<file path="src/rtl/branch_pred_ctrl_pkg.sv">
// Shared types and constants for the branch control unit: FSM states,
// 2-bit BHT counter encodings and the saturating statistics helper.
package branch_pkg;

    typedef enum logic [0:0] {
        RUN   = 1'b0,
        FLUSH = 1'b1
    } state_t;

    typedef enum logic [1:0] {
        SNT = 2'b00,
        WNT = 2'b01,
        WT  = 2'b10,
        ST  = 2'b11
    } ctr_t;

    localparam logic [1:0]  BHT_RESET = WNT;
    localparam logic [15:0] CNT_MAX   = 16'hFFFF;

    function automatic logic [15:0] sat_inc16(input logic [15:0] val);
        sat_inc16 = (val == CNT_MAX) ? val : val + 16'd1;
    endfunction

endpackage

</file>
<file path="src/rtl/branch_pred_ctrl_if.sv">
// Fetch-side prediction, execute-side resolve and redirect/statistics bundle.
interface branch_pred_ctrl_if #(
    parameter int XLEN = 32
);
    logic [XLEN-1:0] f_pc;
    logic            f_is_branch;
    logic [XLEN-1:0] f_imm;
    logic            pred_taken;
    logic [XLEN-1:0] pred_target;
    logic            r_valid;
    logic [XLEN-1:0] r_pc;
    logic [XLEN-1:0] r_target;
    logic            r_pred;
    logic            r_taken;
    logic            redirect;
    logic [XLEN-1:0] redirect_pc;
    logic            flush;
    logic [15:0]     br_count;
    logic [15:0]     mispred_count;

    modport master (
        output f_pc, f_is_branch, f_imm, r_valid, r_pc, r_target, r_pred, r_taken,
        input  pred_taken, pred_target, redirect, redirect_pc, flush, br_count, mispred_count
    );

    modport slave (
        input  f_pc, f_is_branch, f_imm, r_valid, r_pc, r_target, r_pred, r_taken,
        output pred_taken, pred_target, redirect, redirect_pc, flush, br_count, mispred_count
    );
endinterface

</file>
<file path="src/rtl/branch_pred_ctrl_sat_ctr2.sv">
// Next-state logic of a 2-bit saturating branch counter.
module sat_ctr2
    import branch_pkg::*;
(
    input  logic [1:0] i_cur,
    input  logic       i_taken,
    output logic [1:0] o_next
);

    // Step toward ST on taken, toward SNT on not-taken, clamping at the ends.
    always_comb begin
        o_next = i_cur;
        if (i_taken) begin
            if (i_cur != ST) begin
                o_next = i_cur + 2'b01;
            end else begin
                o_next = i_cur;
            end
        end else begin
            if (i_cur != SNT) begin
                o_next = i_cur - 2'b01;
            end else begin
                o_next = i_cur;
            end
        end
    end

endmodule

</file>
<file path="src/rtl/branch_pred_ctrl.sv">
// Branch control unit: BHT prediction at fetch, resolve at execute,
// redirect/flush sequencing on mispredict, and branch statistics.
module branch_pred_ctrl
    import branch_pkg::*;
#(
    parameter int IDX_W     = 6,
    parameter int FLUSH_CYC = 2,
    parameter int XLEN      = 32
) (
    input  logic               clk,
    input  logic               rst,
    branch_pred_ctrl_if.slave  bus
);

    localparam int         ENTRIES    = 1 << IDX_W;
    localparam logic [3:0] FLUSH_INIT = 4'(FLUSH_CYC - 1);

    logic [1:0]      r_bht [ENTRIES];
    state_t          r_state;
    logic [3:0]      r_flush_ctr;
    logic            r_redirect;
    logic            r_flush;
    logic [XLEN-1:0] r_redirect_pc;
    logic [15:0]     r_br_count;
    logic [15:0]     r_mispred_count;

    logic [IDX_W-1:0] w_f_idx;
    logic [IDX_W-1:0] w_r_idx;
    logic [1:0]       w_upd_next;
    logic             w_mispredict;

    assign w_f_idx      = bus.f_pc[IDX_W+1:2];
    assign w_r_idx      = bus.r_pc[IDX_W+1:2];
    assign w_mispredict = bus.r_taken ^ bus.r_pred;

    sat_ctr2 u_sat_ctr2 (
        .i_cur   (r_bht[w_r_idx]),
        .i_taken (bus.r_taken),
        .o_next  (w_upd_next)
    );

    // Reads the pre-update table, so a same-cycle write is not bypassed.
    assign bus.pred_taken    = bus.f_is_branch & r_bht[w_f_idx][1];
    assign bus.pred_target   = bus.f_pc + bus.f_imm;
    assign bus.redirect      = r_redirect;
    assign bus.redirect_pc   = r_redirect_pc;
    assign bus.flush         = r_flush;
    assign bus.br_count      = r_br_count;
    assign bus.mispred_count = r_mispred_count;

    // BHT, resolve FSM, redirect/flush outputs and statistics.
    always_ff @(posedge clk or posedge rst) begin
        if (rst) begin
            for (int i = 0; i < ENTRIES; i++) begin
                r_bht[i] <= BHT_RESET;
            end
            r_state         <= RUN;
            r_flush_ctr     <= 4'd0;
            r_redirect      <= 1'b0;
            r_flush         <= 1'b0;
            r_redirect_pc   <= '0;
            r_br_count      <= 16'd0;
            r_mispred_count <= 16'd0;
        end else begin
            case (r_state)
                RUN: begin
                    r_redirect <= 1'b0;
                    r_flush    <= 1'b0;
                    if (bus.r_valid) begin
                        r_bht[w_r_idx] <= w_upd_next;
                        r_br_count     <= sat_inc16(r_br_count);
                        if (w_mispredict) begin
                            r_mispred_count <= sat_inc16(r_mispred_count);
                            r_redirect_pc   <= bus.r_taken ? bus.r_target
                                                           : bus.r_pc + XLEN'(4);
                            r_flush_ctr     <= FLUSH_INIT;
                            r_state         <= FLUSH;
                            r_redirect      <= 1'b1;
                            r_flush         <= 1'b1;
                        end
                    end
                end
                FLUSH: begin
                    // Wrong-path resolves are ignored here entirely.
                    r_redirect <= 1'b0;
                    if (r_flush_ctr == 4'd0) begin
                        r_state <= RUN;
                        r_flush <= 1'b0;
                    end else begin
                        r_flush_ctr <= r_flush_ctr - 4'd1;
                        r_flush     <= 1'b1;
                    end
                end
                default: begin
                    r_state    <= RUN;
                    r_redirect <= 1'b0;
                    r_flush    <= 1'b0;
                end
            endcase
        end
    end

endmodule

</file>
<file path="src/flat_wrapper.sv">
// flat-port wrapper written by rule: the top's interface ports become plain ports
module branch_pred_ctrl_flat import branch_pkg::*;
#(
    parameter int IDX_W     = 6,
    parameter int FLUSH_CYC = 2,
    parameter int XLEN      = 32
)
  (clk, rst, bus_f_pc, bus_f_is_branch, bus_f_imm, bus_r_valid, bus_r_pc, bus_r_target, bus_r_pred, bus_r_taken, bus_pred_taken, bus_pred_target, bus_redirect, bus_redirect_pc, bus_flush, bus_br_count, bus_mispred_count);
  branch_pred_ctrl_if #(.XLEN(XLEN)) bus_i ();
  input  logic clk;
  input  logic rst;
  input wire logic [$bits(bus_i.f_pc)-1:0] bus_f_pc;
  input wire logic [$bits(bus_i.f_is_branch)-1:0] bus_f_is_branch;
  input wire logic [$bits(bus_i.f_imm)-1:0] bus_f_imm;
  input wire logic [$bits(bus_i.r_valid)-1:0] bus_r_valid;
  input wire logic [$bits(bus_i.r_pc)-1:0] bus_r_pc;
  input wire logic [$bits(bus_i.r_target)-1:0] bus_r_target;
  input wire logic [$bits(bus_i.r_pred)-1:0] bus_r_pred;
  input wire logic [$bits(bus_i.r_taken)-1:0] bus_r_taken;
  output wire logic [$bits(bus_i.pred_taken)-1:0] bus_pred_taken;
  output wire logic [$bits(bus_i.pred_target)-1:0] bus_pred_target;
  output wire logic [$bits(bus_i.redirect)-1:0] bus_redirect;
  output wire logic [$bits(bus_i.redirect_pc)-1:0] bus_redirect_pc;
  output wire logic [$bits(bus_i.flush)-1:0] bus_flush;
  output wire logic [$bits(bus_i.br_count)-1:0] bus_br_count;
  output wire logic [$bits(bus_i.mispred_count)-1:0] bus_mispred_count;
  assign bus_i.f_pc = bus_f_pc;
  assign bus_i.f_is_branch = bus_f_is_branch;
  assign bus_i.f_imm = bus_f_imm;
  assign bus_i.r_valid = bus_r_valid;
  assign bus_i.r_pc = bus_r_pc;
  assign bus_i.r_target = bus_r_target;
  assign bus_i.r_pred = bus_r_pred;
  assign bus_i.r_taken = bus_r_taken;
  assign bus_pred_taken = bus_i.pred_taken;
  assign bus_pred_target = bus_i.pred_target;
  assign bus_redirect = bus_i.redirect;
  assign bus_redirect_pc = bus_i.redirect_pc;
  assign bus_flush = bus_i.flush;
  assign bus_br_count = bus_i.br_count;
  assign bus_mispred_count = bus_i.mispred_count;
  branch_pred_ctrl #(.IDX_W(IDX_W), .FLUSH_CYC(FLUSH_CYC), .XLEN(XLEN)) u_core (.clk(clk), .rst(rst), .bus(bus_i));
endmodule
</file>
<file path="config.mk">
export PLATFORM = ihp-sg13g2
export DESIGN_NAME = branch_pred_ctrl_flat
export DESIGN_NICKNAME = d
export VERILOG_FILES = /design/src/rtl/branch_pred_ctrl_pkg.sv /design/src/rtl/branch_pred_ctrl_if.sv /design/src/rtl/branch_pred_ctrl_sat_ctr2.sv /design/src/rtl/branch_pred_ctrl.sv /design/src/flat_wrapper.sv
export SDC_FILE = /design/constraint.sdc
export NUM_CORES = 1
export LEC_CHECK = 0
export ABC_AREA = 1
export BUFFER_PORTS_ARGS = -buffer_cell sg13g2_buf_2
export CORE_ASPECT_RATIO = 1.4
export CORE_MARGIN = 20
export CORE_UTILIZATION = 55
export DETAILED_ROUTE_END_ITERATION = 16
export GPL_TIMING_DRIVEN = 0
export PLACE_DENSITY = 0.84
export SLEW_MARGIN = 25
export SYNTH_ARGS = -nofsm -noshare
export SYNTH_HDL_FRONTEND = slang
export SYNTH_HIERARCHICAL = 1
export SYNTH_SLANG_ARGS = --single-unit
export TNS_END_PERCENT = 5
</file>
<file path="constraint.sdc">
create_clock -name clk -period 6.75 [get_ports clk]
set_input_delay 1.0125 -clock clk [delete_from_list [all_inputs] [get_ports clk]]
set_output_delay 1.0125 -clock clk [all_outputs]
set_load 0.005 [all_outputs]
</file>
==> qor.yml, run 1 <==
logic_synthesis:
  syn_area_per_cell_um2: 13.89
  synth_top_cell_by_area: "dfrbpq_1"
  synth_seq_area_share_pct: 47.41
  synth_seq_cells: 198
  yosys-top-cells-area: "dfrbpq_1, nand2_1, o21ai_1, nor2_1, a21oi_1"
  synth_fp_nets: 1607
  ys_warn_count: 5
  synthCells: 1473
  synth_area_mm2: 0.02046
  synth_cell_types: 31
  yosysTopAreaCellShare_pct: 47.41
clock_tree:
  numCtsBuffers: 49
  cts_tree: "built"
  clock_latency_ns: 0.38
  cts_resized: 0
  root_buffer: "buf_8"
  postCtsHoldBufs: 0
  postCtsSetupRepairBufs: 0
  clock_sinks: 198
  clk_pin_slew_ns: 0.03
  clk_path_buf_depth: 3
  htree_levels: 5
critical_path:
  cp-end-kind: "primary output"
  cp_num_buf_inv: 5
  critPathMostFrequentCell: "nand2_1"
  cp-start-kind: "primary input"
  path_max_fanout: 8
  worstPathArrival_ns: 3.64
  critical_path_class: "in -> out"
  crit_required_ns: 5.74
  cpMaxStageDelayCell: "buf_1"
  cp_slowest_stage_delay_ns: 0.27
  path_delay_family: "simple AND/OR/NAND/NOR gates"
die:
  start_util_pct: 56.38
  num_io_pins: 233
  die-height_um: 268.2
  core_mm2: 0.03629
  taps: 0
  dieArea_mm2: 0.05445
  fp-row-count: 59
  die_w_um: 203.0
sta:
  worst_slew_pin_slew_ns: 0.7347
  period_minus_slack_ns: 4.655
  period_share_pct: 68.97
  skew_ns: 0.006843
  timing.final.max_slew_violations: 0
  drv_fanout: 1
  grt_setup_unrepaired: "no"
  setup_violations: 0
  finalSetupTns_ns: 0
  max_freq_mhz: 214.8
  holdWs_ns: 0.2734
  slew_headroom_pct: 70.70
  hold_viol: 0
grt:
  grt_overflow: 0
  grt_pass1_vias: 11210
  grt.total_usage_pct: 12.72
  grt_first_pass_wirelength_um: 79410
  grt_max_degree: 17
  antenna_found_initial: 0
finish:
  drive_gt1_share_pct: 16.96
  nNetsFinal: 1975
  fill_cells: 1806
  syn_to_final_growth_pct: 20.78
  antenna_cells: 0
drt:
  drt_iter0_drc: 980
  firstDrtPassIters: 5
  vias: 11940
  drt-total-wl_um: 53490
  vias_per_cell: 6.470
  postRouteAntennaNets: 0
  drc: 0
  routedWlPerCell_um: 28.99
placement:
  portBuffers: 228
  dp_hpwl_um: 41760
  gp_congestion: 0.5791
run_status:
  failed_checks: "fanout limit"
  status: "finished with violations"
power:
  ir_worst_vdd_mv: 2.969
  p_leak_nw: 872.9
  power_density_mw_per_mm2: 147.5
run:
  maxCapViolCount: 0
worst_hold_path:
  worst_hold_path_type: "reg -> reg"
## power breakdown
part | switching, mW | internal, mW | total (mW)
logic | 0.327 | 0.250 | 0.577
clock network | 0.362 | 0.706 | 1.07
registers | 0.0960 | 1.90 | 2.00
total | 0.785 | 2.86 | 3.64
## state kept, by name (all words and copies together), names as in the netlist
signal	count
u_core/bus.flush	1
u_core/bus.br_count	16
u_core/r_bht	128
u_core/r_flush_ctr	4
u_core/bus.redirect_pc	32
u_core/bus.mispred_count	16
u_core/bus.redirect	1
## Yosys cell counts (all sizes together)
cell type and count:
a21o 12, a21oi 89, a221oi 4, a22oi 52, and2 3, and3 1
and4 1, buf 58, dfrbpq 198, inv 131, mux2 1, nand2 377
nand2b 28, nand3 43, nand3b 3, nand4 16, nor2 122, nor2b 25
nor3 28, nor4 8, o21ai 201, or2 16, xnor2 43, xor2 13
## tightest hold or removal path: stages, from the launching register on
cell,delay [ns]
dfrbpq_1,0.18
inv_1,0.03
a21oi_1,0.03
## routing by layer
| layer | share of wire (%) | vias up | wire length, um | GRT usage, % |
|---|---|---|---|---|
| Metal1 | - | 5766 | - | - |
| Metal4 | 11 | 30 | 5698 | 1.671 |
| Metal5 | 0.47 | - | 250 | 0.1078 |
| Metal2 | 48 | 5420 | 25940 | 33.12 |
| Metal3 | 40 | 722 | 21600 | 17.87 |
## final timing paths
check,start,endpoint,slack (ns),depth (start not counted)
min in group asynchronous,rst,u_core/r_bht[68]$_DFFE_PP1P_,1.13,3
setup reg to reg,u_core/r_bht[118]$_DFFE_PP1P_,u_core/r_bht[98]$_DFFE_PP1P_,4.33,15
setup / recovery,bus_f_pc[2],bus_pred_target[31],2.09,38
hold reg to reg,u_core/r_flush_ctr[3]$_DFFE_PP0P_,u_core/r_flush_ctr[3]$_DFFE_PP0P_,0.27,2
max in group asynchronous,rst,u_core/r_bht[18]$_DFFE_PP1P_,4.82,6
hold / removal,u_core/r_flush_ctr[3]$_DFFE_PP0P_,u_core/r_flush_ctr[3]$_DFFE_PP0P_,0.27,2
## cells by family after synthesis
group                     Yosys count  synth area share (%)
AOI/OAI and AO/OA                 358                 16.65
xor gates and xnor gates           56                 3.973
buffers and inverters             189                 5.703
DFF                               198                 47.41
muxes                               1               0.08869
and+or+nand+nor                   671                 26.17
## placed cells by master, fill, tap and decap left out, drive strengths merged
master  count
and2        3
and4        1
nand2     377
nand2b     28
a22oi      52
nor3       28
mux2        1
dfrbpq    198
or2        16
and3        1
nand3b      3
buf       424
nand4      16
xnor2      43
a221oi      4
nor2b      25
a21oi      89
nor2      122
a21o       12
nand3      43
xor2       13
o21ai     201
nor4        8
inv       137
## per-stage QoR
step	utilization (%)	std cells	area, um2	total power, mW	worst slack (ns)
after floorplan	-	1473	20460	2.295	2.172
after global placement	62.08	1701	22530	2.556	0.9439
after detailed placement	63.86	1790	23170	2.577	2.120
after CTS	68.09	1845	24710	3.640	2.093
after global routing	68.09	1845	24710	3.764	1.730
final	68.09	1845	24710	3.644	2.095
## layout make-up
type / instances / area, um2 / area share, %
Clock inverter: 6 / 32.66 / 0.1322
Buffer: 58 / 439.1 / 1.777
Sequential cell: 198 / 9700 / 39.25
Timing Repair Buffer: 317 / 2714 / 10.98
Multi-Input combinational cell: 1086 / 9593 / 38.82
Inverter: 131 / 727.6 / 2.944
Clock buffer: 49 / 1504 / 6.087
Note: power is estimated with default switching activity, not from simulation.
==> inputs of run 2 (changes only) <==
--- a/config.mk
+++ b/config.mk
@@ -9,10 +9,10 @@
 export BUFFER_PORTS_ARGS = -buffer_cell sg13g2_buf_2
 export CORE_ASPECT_RATIO = 1.4
 export CORE_MARGIN = 20
-export CORE_UTILIZATION = 55
+export CORE_UTILIZATION = 51
 export DETAILED_ROUTE_END_ITERATION = 16
 export GPL_TIMING_DRIVEN = 0
-export PLACE_DENSITY = 0.84
+export PLACE_DENSITY = 0.82
 export SLEW_MARGIN = 25
 export SYNTH_ARGS = -nofsm -noshare
 export SYNTH_HDL_FRONTEND = slang
==> constraint.sdc (replaced) <==
create_clock -name clk -period 3.9 [get_ports clk]
set_input_delay 0.585 -clock clk [delete_from_list [all_inputs] [get_ports clk]]
set_output_delay 0.585 -clock clk [all_outputs]
set_load 0.005 [all_outputs]
==> run 2 against run 1 <==
Effect of this change:
- the flow still finishes with violations (fanout limit)
- first-iteration DRC count shrank 4.1%
- via count grew 0.46%
- cell area about the same
- utilization fell by 4.6 points
- cell count is essentially flat
- combinational power is 73% higher
- setup slack lost 1.7 ns
- critical path depth down 1
- sequential share of layout area barely moved
- critical path type unchanged
- largest power group unchanged
- highest routed layer unchanged
==> qor.yml, run 2 (synthesized netlist as in run 1, its figures left out) <==
finish:
  nNetsFinal: 1974  # -0.051%
  top_register: "u_core/r_bht"
  syn_to_final_growth_pct: 20.85  # about the same
  antenna_cells: 0  # unchanged
  drive_gt1_share_pct: 17.14  # +0.17 points
  regArea_mm2: 0.009700  # unchanged
  multiInputGateArea_mm2: 0.009596  # about the same
  fill_cells: 2030  # +12%
  largest_reg_flops: 128  # unchanged
  final_common_cell: "nand2_1"
  most-common-layout-cells: "nand2_1, buf_2, o21ai_1"
  utilization_pct: 63.46  # -4.6 points
critical_path:
  r2r_end: "u_core/r_bht[31]$_DFFE_PP0P_"
  cp-start-kind: "primary input"
  path_delay_family: "simple AND/OR/NAND/NOR gates"
  crit_required_ns: 3.31  # -2.43 ns
  critical_path_class: "in -> out"
  cp_slowest_stage_delay_ns: 0.10  # -0.17 ns
  critPathMostFrequentCell: "nand2_1"
  cp_num_buf_inv: 4  # -1
  reg2reg_from: "u_core/r_bht[112]$_DFFE_PP1P_"
  path_max_fanout: 8  # unchanged
  reg2reg_slack_ns: 1.42  # -2.91 ns
  cpMaxStageDelayCell: "buf_8"
  cp-end-kind: "primary output"
  r2r_cells: 14  # -1
  worstPathArrival_ns: 2.95  # -0.69 ns
  cp-startpoint: "bus_f_pc[2]"
drt:
  postRouteAntennaNets: 0  # unchanged
  drc: 0  # unchanged
  routedWlPerCell_um: 29.29  # +1.0%
  vias: 11990  # +0.46%
  dr_wl_metal4_um: 6143  # +7.8%
  wl_metal2_um: 26310  # +1.4%
  wl_metal3_um: 21270  # -1.5%
  vias_per_cell: 6.504  # +0.52%
  firstDrtPassIters: 5  # unchanged
  drt_iter0_drc: 940  # -4.1%
  drt-total-wl_um: 54000  # +0.96%
die:
  fp-row-count: 61  # +3.4%
  core_mm2: 0.03896  # +7.4%
  die_w_um: 209.3  # +3.1%
  taps: 0  # unchanged
  start_util_pct: 52.51  # -3.9 points
  num_io_pins: 233  # unchanged
  die-height_um: 277.0  # +3.3%
  dieArea_mm2: 0.05797  # +6.5%
sta:
  period_share_pct: 90.73
  timing.final.ws_setup_ns: 0.3615  # -1.733 ns
  worst_slew_pin_slew_ns: 0.7370  # +0.002289 ns
  slew_headroom_pct: 70.61  # -0.091 points
  hold_viol: 0  # unchanged
  max_freq_mhz: 282.6
  setup_violations: 0  # unchanged
  grt_setup_unrepaired: "no"
  period_minus_slack_ns: 3.538
  drv_fanout: 1  # unchanged
  finalSetupTns_ns: 0  # unchanged
  skew_ns: 0.02996  # +0.02311 ns
  timing.final.max_slew_violations: 0  # unchanged
grt:
  grt.total_usage_pct: 12.14  # -0.57 points
  grt_util_metal3_pct: 17.16  # -0.71 points
  busiest_layer: "Metal2"
  gr-usage-metal2_pct: 31.38  # -1.7 points
  antenna_found_initial: 0  # unchanged
  grt_pass1_vias: 11440  # +2.1%
  grt_max_degree: 17  # unchanged
  grt_first_pass_wirelength_um: 80540  # +1.4%
  grt_overflow: 0  # unchanged
  metal4_usage_pct: 1.894  # +0.22 points
power:
  pwr-share-comb_pct: 15.8  # about the same
  switchingPower_mw: 1.356  # +73%
  ir_worst_vdd_mv: 5.979  # +100%
  pwr-share-clk_pct: 29.4  # about the same
  seq_power_share_pct: 54.8  # about the same
  p_leak_nw: 1038  # +19%
  power_density_mw_per_mm2: 255.0  # +73%
  swShare_pct: 21.50  # -0.043 points
  intPower_mw: 4.948  # +73%
worst_hold_path:
  hold_end: "u_core/bus.br_count[13]$_DFFE_PP0P_"
  hp-start: "u_core/bus.br_count[13]$_DFFE_PP0P_"
  hold_depth: 1  # -1
  worst_hold_path_type: "reg -> reg"
clock_tree:
  postCtsSetupRepairBufs: 0  # unchanged
  clock_sinks: 198  # unchanged
  numCtsBuffers: 49  # unchanged
  root_buffer: "buf_8"
  htree_levels: 5  # unchanged
  postCtsHoldBufs: 0  # unchanged
  clk_pin_slew_ns: 0.03  # about the same
  cts_tree: "built"
  clock_latency_ns: 0.39  # about the same
  clk_path_buf_depth: 3  # unchanged
placement:
  place_ws_ns: 0.1147  # -2.006 ns
  gp_congestion: 0.5787  # about the same
  portBuffers: 228  # unchanged
  dp_hpwl_um: 42370  # +1.5%
run_status:
  status: "finished with violations"
  failed_checks: "fanout limit"
run:
  maxCapViolCount: 0  # unchanged
==> run 2: cell types whose count changed in the layout (fill, tap and decap cells not counted) <==
cell	change
buf_1	-2
buf_8	+1
inv_1	-1
inv_2	+1
nand2_1	-1
nand2_2	+1
==> run 2: routing by layer <==
layer   up-vias  part of all wire (%)
Metal5        -                  0.51
Metal4       42                    11
Metal3      718                    39
Metal2     5464                    49
Metal1     5769                     -
==> run 2: layout make-up <==
| type | count | share of cell area [%] |
|---|---|---|
| Buffer | 57 | 1.747 |
| Clock buffer | 49 | 6.084 |
| Clock inverter | 6 | 0.1321 |
| Inverter | 131 | 2.950 |
| Multi-Input combinational cell | 1086 | 38.81 |
| Sequential cell | 198 | 39.23 |
| Timing Repair Buffer | 317 | 11.04 |
==> run 2: power by group through the flow <==
stage | clock network [mW] | registers, mW | logic (mW)
2_1_floorplan | 0 | 3.45 | 0.503
3_3_place_gp | 0 | 3.48 | 0.921
3_5_place_dp | 0 | 3.48 | 0.988
4_1_cts | 1.85 | 3.46 | 0.997
5_1_grt | 1.94 | 3.48 | 1.10
6_report | 1.85 | 3.46 | 0.997
==> run 2: how the worst max path moves through the flow <==
stage	to	slack [ns]	cells past startpoint
2_1_floorplan	bus_pred_target[31]	0.85	35
3_3_place_gp	bus_pred_target[31]	0.31	37
3_5_place_dp	bus_pred_target[31]	0.11	38
4_1_cts	bus_pred_target[31]	0.11	38
5_1_grt	bus_pred_target[31]	0.04	36
6_report	bus_pred_target[31]	0.36	37
==> run 2: metrics by stage <==
stage	hold slack (ns)	total power [mW]	std cells	instance area, um2
CTS	0.2897	6.304	1845	24710
finish	0.2865	6.305	1844	24720
detailed placement	0.2801	4.464	1790	23180
global route	0.2948	6.527	1844	24720
global placement	0.2550	4.404	1701	22530
floorplan	0.2472	3.954	1473	20460
==> run 2: what timing repair did <==
item	CTS	global route
gates resized for setup	0	4
hold endpoints to repair	0	0
endpoints found under the setup margin	0	4
==> run 2: worst register-to-register path, stage by stage (launching register included) <==
cell and delay (ns):
dfrbpq_1 0.20, nor2_1 0.05, nor4_1 0.15, nand3_1 0.13
o21ai_1 0.18, nand2_1 0.12, a221oi_1 0.22, nand4_1 0.18
a21oi_1 0.11, nor2b_1 0.06, inv_1 0.11, buf_1 0.24
buf_1 0.19, buf_1 0.26, o21ai_1 0.12
==> inputs of run 3 (changes only) <==
==> constraint.sdc (replaced) <==
create_clock -name clk -period 3.15 [get_ports clk]
set_input_delay 0.4725 -clock clk [delete_from_list [all_inputs] [get_ports clk]]
set_output_delay 0.4725 -clock clk [all_outputs]
set_load 0.005 [all_outputs]
==> run 3 against run 2 <==
Effect of this change:
- the run still ends with fanout limit unresolved
- hold slack about the same
- combinational power up 28%
- die area unchanged
- cell count increased by 1.4%
- non-clock buffer count is 25 higher
- critical path depth is 3 lower
- cell area is 1.8% higher
- first-iteration DRC count decreased by 3.4%
- count of clock-buffer cells in the layout unchanged
- clock skew fell by 0.0033 ns
- clock power grew 24%
- utilization is 1.2 points higher
- critical endpoint is now bus_pred_target[30]
- highest routed layer unchanged
==> qor.yml, run 3 (synthesized netlist as in run 1, its figures left out) <==
die:
  core_mm2: 0.03896  # unchanged
  fp-row-count: 61  # unchanged
  dieArea_mm2: 0.05797  # unchanged
  die-height_um: 277.0  # unchanged
  die_w_um: 209.3  # unchanged
  start_util_pct: 52.51  # unchanged
  taps: 0  # unchanged
  num_io_pins: 233  # unchanged
run:
  maxCapViolCount: 0  # unchanged
finish:
  most-common-layout-cells: "nand2_1, buf_2, o21ai_1"
  antenna_cells: 0  # unchanged
  syn_to_final_growth_pct: 23.04
  final_common_cell: "nand2_1"
  nNetsFinal: 1999  # +1.3%
  final_area_mm2: 0.02517  # +1.8%
  largest_reg_flops: 128  # unchanged
  top_register: "u_core/r_bht"
  drive_gt1_share_pct: 19.90  # +2.8 points
  fill_cells: 2008  # -1.1%
clock_tree:
  htree_levels: 5  # unchanged
  clk_path_buf_depth: 3  # unchanged
  cts_tree: "built"
  clk_pin_slew_ns: 0.03  # about the same
  clock_latency_ns: 0.39  # about the same
  postCtsHoldBufs: 0  # unchanged
  numCtsBuffers: 49  # unchanged
  root_buffer: "buf_8"
  clock_sinks: 198  # unchanged
placement:
  portBuffers: 228  # unchanged
  place_ws_ns: -0.4103  # -0.5250 ns
  placed_cell_area_mm2: 0.02318  # unchanged
  dp_hpwl_um: 42370  # unchanged
  gp_congestion: 0.5787  # unchanged
drt:
  wl_metal3_um: 21510  # +1.1%
  dr_wl_metal4_um: 6173  # +0.49%
  routedWlPerCell_um: 29.41  # +0.42%
  drt_iter0_drc: 908  # -3.4%
  firstDrtPassIters: 5  # unchanged
  postRouteAntennaNets: 0  # unchanged
  vias: 12160  # +1.4%
  vias_per_cell: 6.505  # about the same
  drc: 0  # unchanged
  drt-total-wl_um: 54960  # +1.8%
  wl_metal2_um: 27020  # +2.7%
critical_path:
  path_delay_family: "simple AND/OR/NAND/NOR gates"
  cpMaxStageDelayCell: "o21ai_1"
  cp-end-kind: "primary output"
  path_max_fanout: 2  # -6
  crit_required_ns: 2.68  # -0.63 ns
  cp_slowest_stage_delay_ns: 0.15  # +0.05 ns
  critPathMostFrequentCell: "nand2_2"
  critical_path_class: "in -> out"
  worstPathArrival_ns: 2.55  # -0.40 ns
  cp_num_buf_inv: 2  # -2
  cp-start-kind: "primary input"
grt:
  antenna_found_initial: 0  # unchanged
  grt_max_degree: 17  # unchanged
  grt.total_usage_pct: 12.17  # +0.032 points
  grt_overflow: 0  # unchanged
  grt_pass1_vias: 11460  # +0.17%
  grt_first_pass_wirelength_um: 80780  # +0.29%
sta:
  timing.final.max_slew_violations: 0  # unchanged
  slew_headroom_pct: 68.70  # -1.9 points
  period_minus_slack_ns: 3.024
  worst_slew_pin_slew_ns: 0.7847  # +0.04775 ns
  period_share_pct: 96.01
  grt_setup_unrepaired: "yes"
  hold_viol: 0  # unchanged
  max_freq_mhz: 330.6
  timing.final.ws_setup_ns: 0.1256  # -0.2360 ns
  skew_ns: 0.02663  # -0.003329 ns
  drv_fanout: 1  # unchanged
  setup_violations: 0  # unchanged
power:
  intPower_mw: 6.148  # +24%
  ir_worst_vdd_mv: 7.378  # +23%
  p_leak_nw: 1017  # -2.0%
  swShare_pct: 21.67  # +0.17 points
  power_density_mw_per_mm2: 311.8  # +22%
  pwr-share-comb_pct: 16.2  # +0.4 points
  switchingPower_mw: 1.701  # +25%
  pwr-share-clk_pct: 29.2  # -0.2 points
  seq_power_share_pct: 54.5  # -0.3 points
run_status:
  status: "finished with violations"
  failed_checks: "fanout limit"
worst_hold_path:
  worst_hold_path_type: "reg -> reg"
==> run 3: cell types whose count changed in the layout (fill, tap and decap cells not counted) <==
cell	delta
nand2_2	+42
buf_2	+7
buf_1	+15
and2_2	+1
nand2_1	-42
inv_2	+2
inv_1	-2
buf_16	+2
buf_8	+1
nor2_2	+1
and2_1	-1
nor2_1	-1
==> run 3: worst paths after layout <==
check,startpoint,endpoint,slack [ns],cells past startpoint
worst max register to register,u_core/r_bht[118]$_DFFE_PP1P_,u_core/r_bht[21]$_DFFE_PP0P_,0.79,14
worst min register to register,u_core/bus.br_count[13]$_DFFE_PP0P_,u_core/bus.br_count[13]$_DFFE_PP0P_,0.29,1
min in group asynchronous,rst,u_core/r_bht[12]$_DFFE_PP1P_,0.68,4
max in group asynchronous,rst,u_core/bus.mispred_count[3]$_DFFE_PP0P_,1.71,7
worst max-delay path,bus_f_pc[0],bus_pred_target[30],0.13,34
worst min-delay path,u_core/bus.br_count[13]$_DFFE_PP0P_,u_core/bus.br_count[13]$_DFFE_PP0P_,0.29,1
==> run 3: timing repair <==
action	4_1_cts	5_1_grt
endpoints found under the setup margin	8	83
pin swaps	2	9
gates resized for setup	18	48
setup buffers	3	22
==> run 3: area by class of cell <==
| type | instances | area (um2) | area share, % |
|---|---|---|---|
| timing repair buffer | 342 | 2999 | 11.91 |
| clock buffer | 49 | 1504 | 5.975 |
| sequential | 198 | 9700 | 38.53 |
| multi-input combinational | 1086 | 9754 | 38.75 |
| buffer | 57 | 450.0 | 1.788 |
| inverter | 131 | 733.0 | 2.912 |
| clock inverter | 6 | 32.66 | 0.1297 |
==> run 3: power groups by stage <==
| stage | sequential, mW | clock [mW] | combinational (mW) |
|---|---|---|---|
| after floorplan | 4.27 | 0 | 0.622 |
| after global placement | 4.31 | 0 | 1.14 |
| after detailed placement | 4.30 | 0 | 1.22 |
| after CTS | 4.28 | 2.29 | 1.24 |
| after global routing | 4.31 | 2.40 | 1.40 |
| final | 4.28 | 2.29 | 1.28 |
==> run 3: stage by stage <==
| stage | hold slack, ns | instances | setup TNS (ns) | utilization (%) | total power [mW] |
|---|---|---|---|---|---|
| finish | 0.2866 | 1869 | 0 | 64.61 | 7.849 |
| global route | 0.2138 | 1869 | -0.2415 | 64.61 | 8.119 |
| CTS | 0.2763 | 1848 | 0 | 63.66 | 7.813 |
| detailed placement | 0.2801 | 1790 | -16.72 | 59.49 | 5.527 |
| global placement | 0.2550 | 1701 | -0.7824 | 57.83 | 5.453 |
| floorplan | 0.2472 | 1473 | 0 | - | 4.895 |
==> run 3: metal layers <==
layer | track usage, % | part of all wire, %
Metal4 | 1.917 | 11
Metal3 | 17.16 | 39
Metal2 | 31.50 | 49
Metal5 | 0.05359 | 0.46
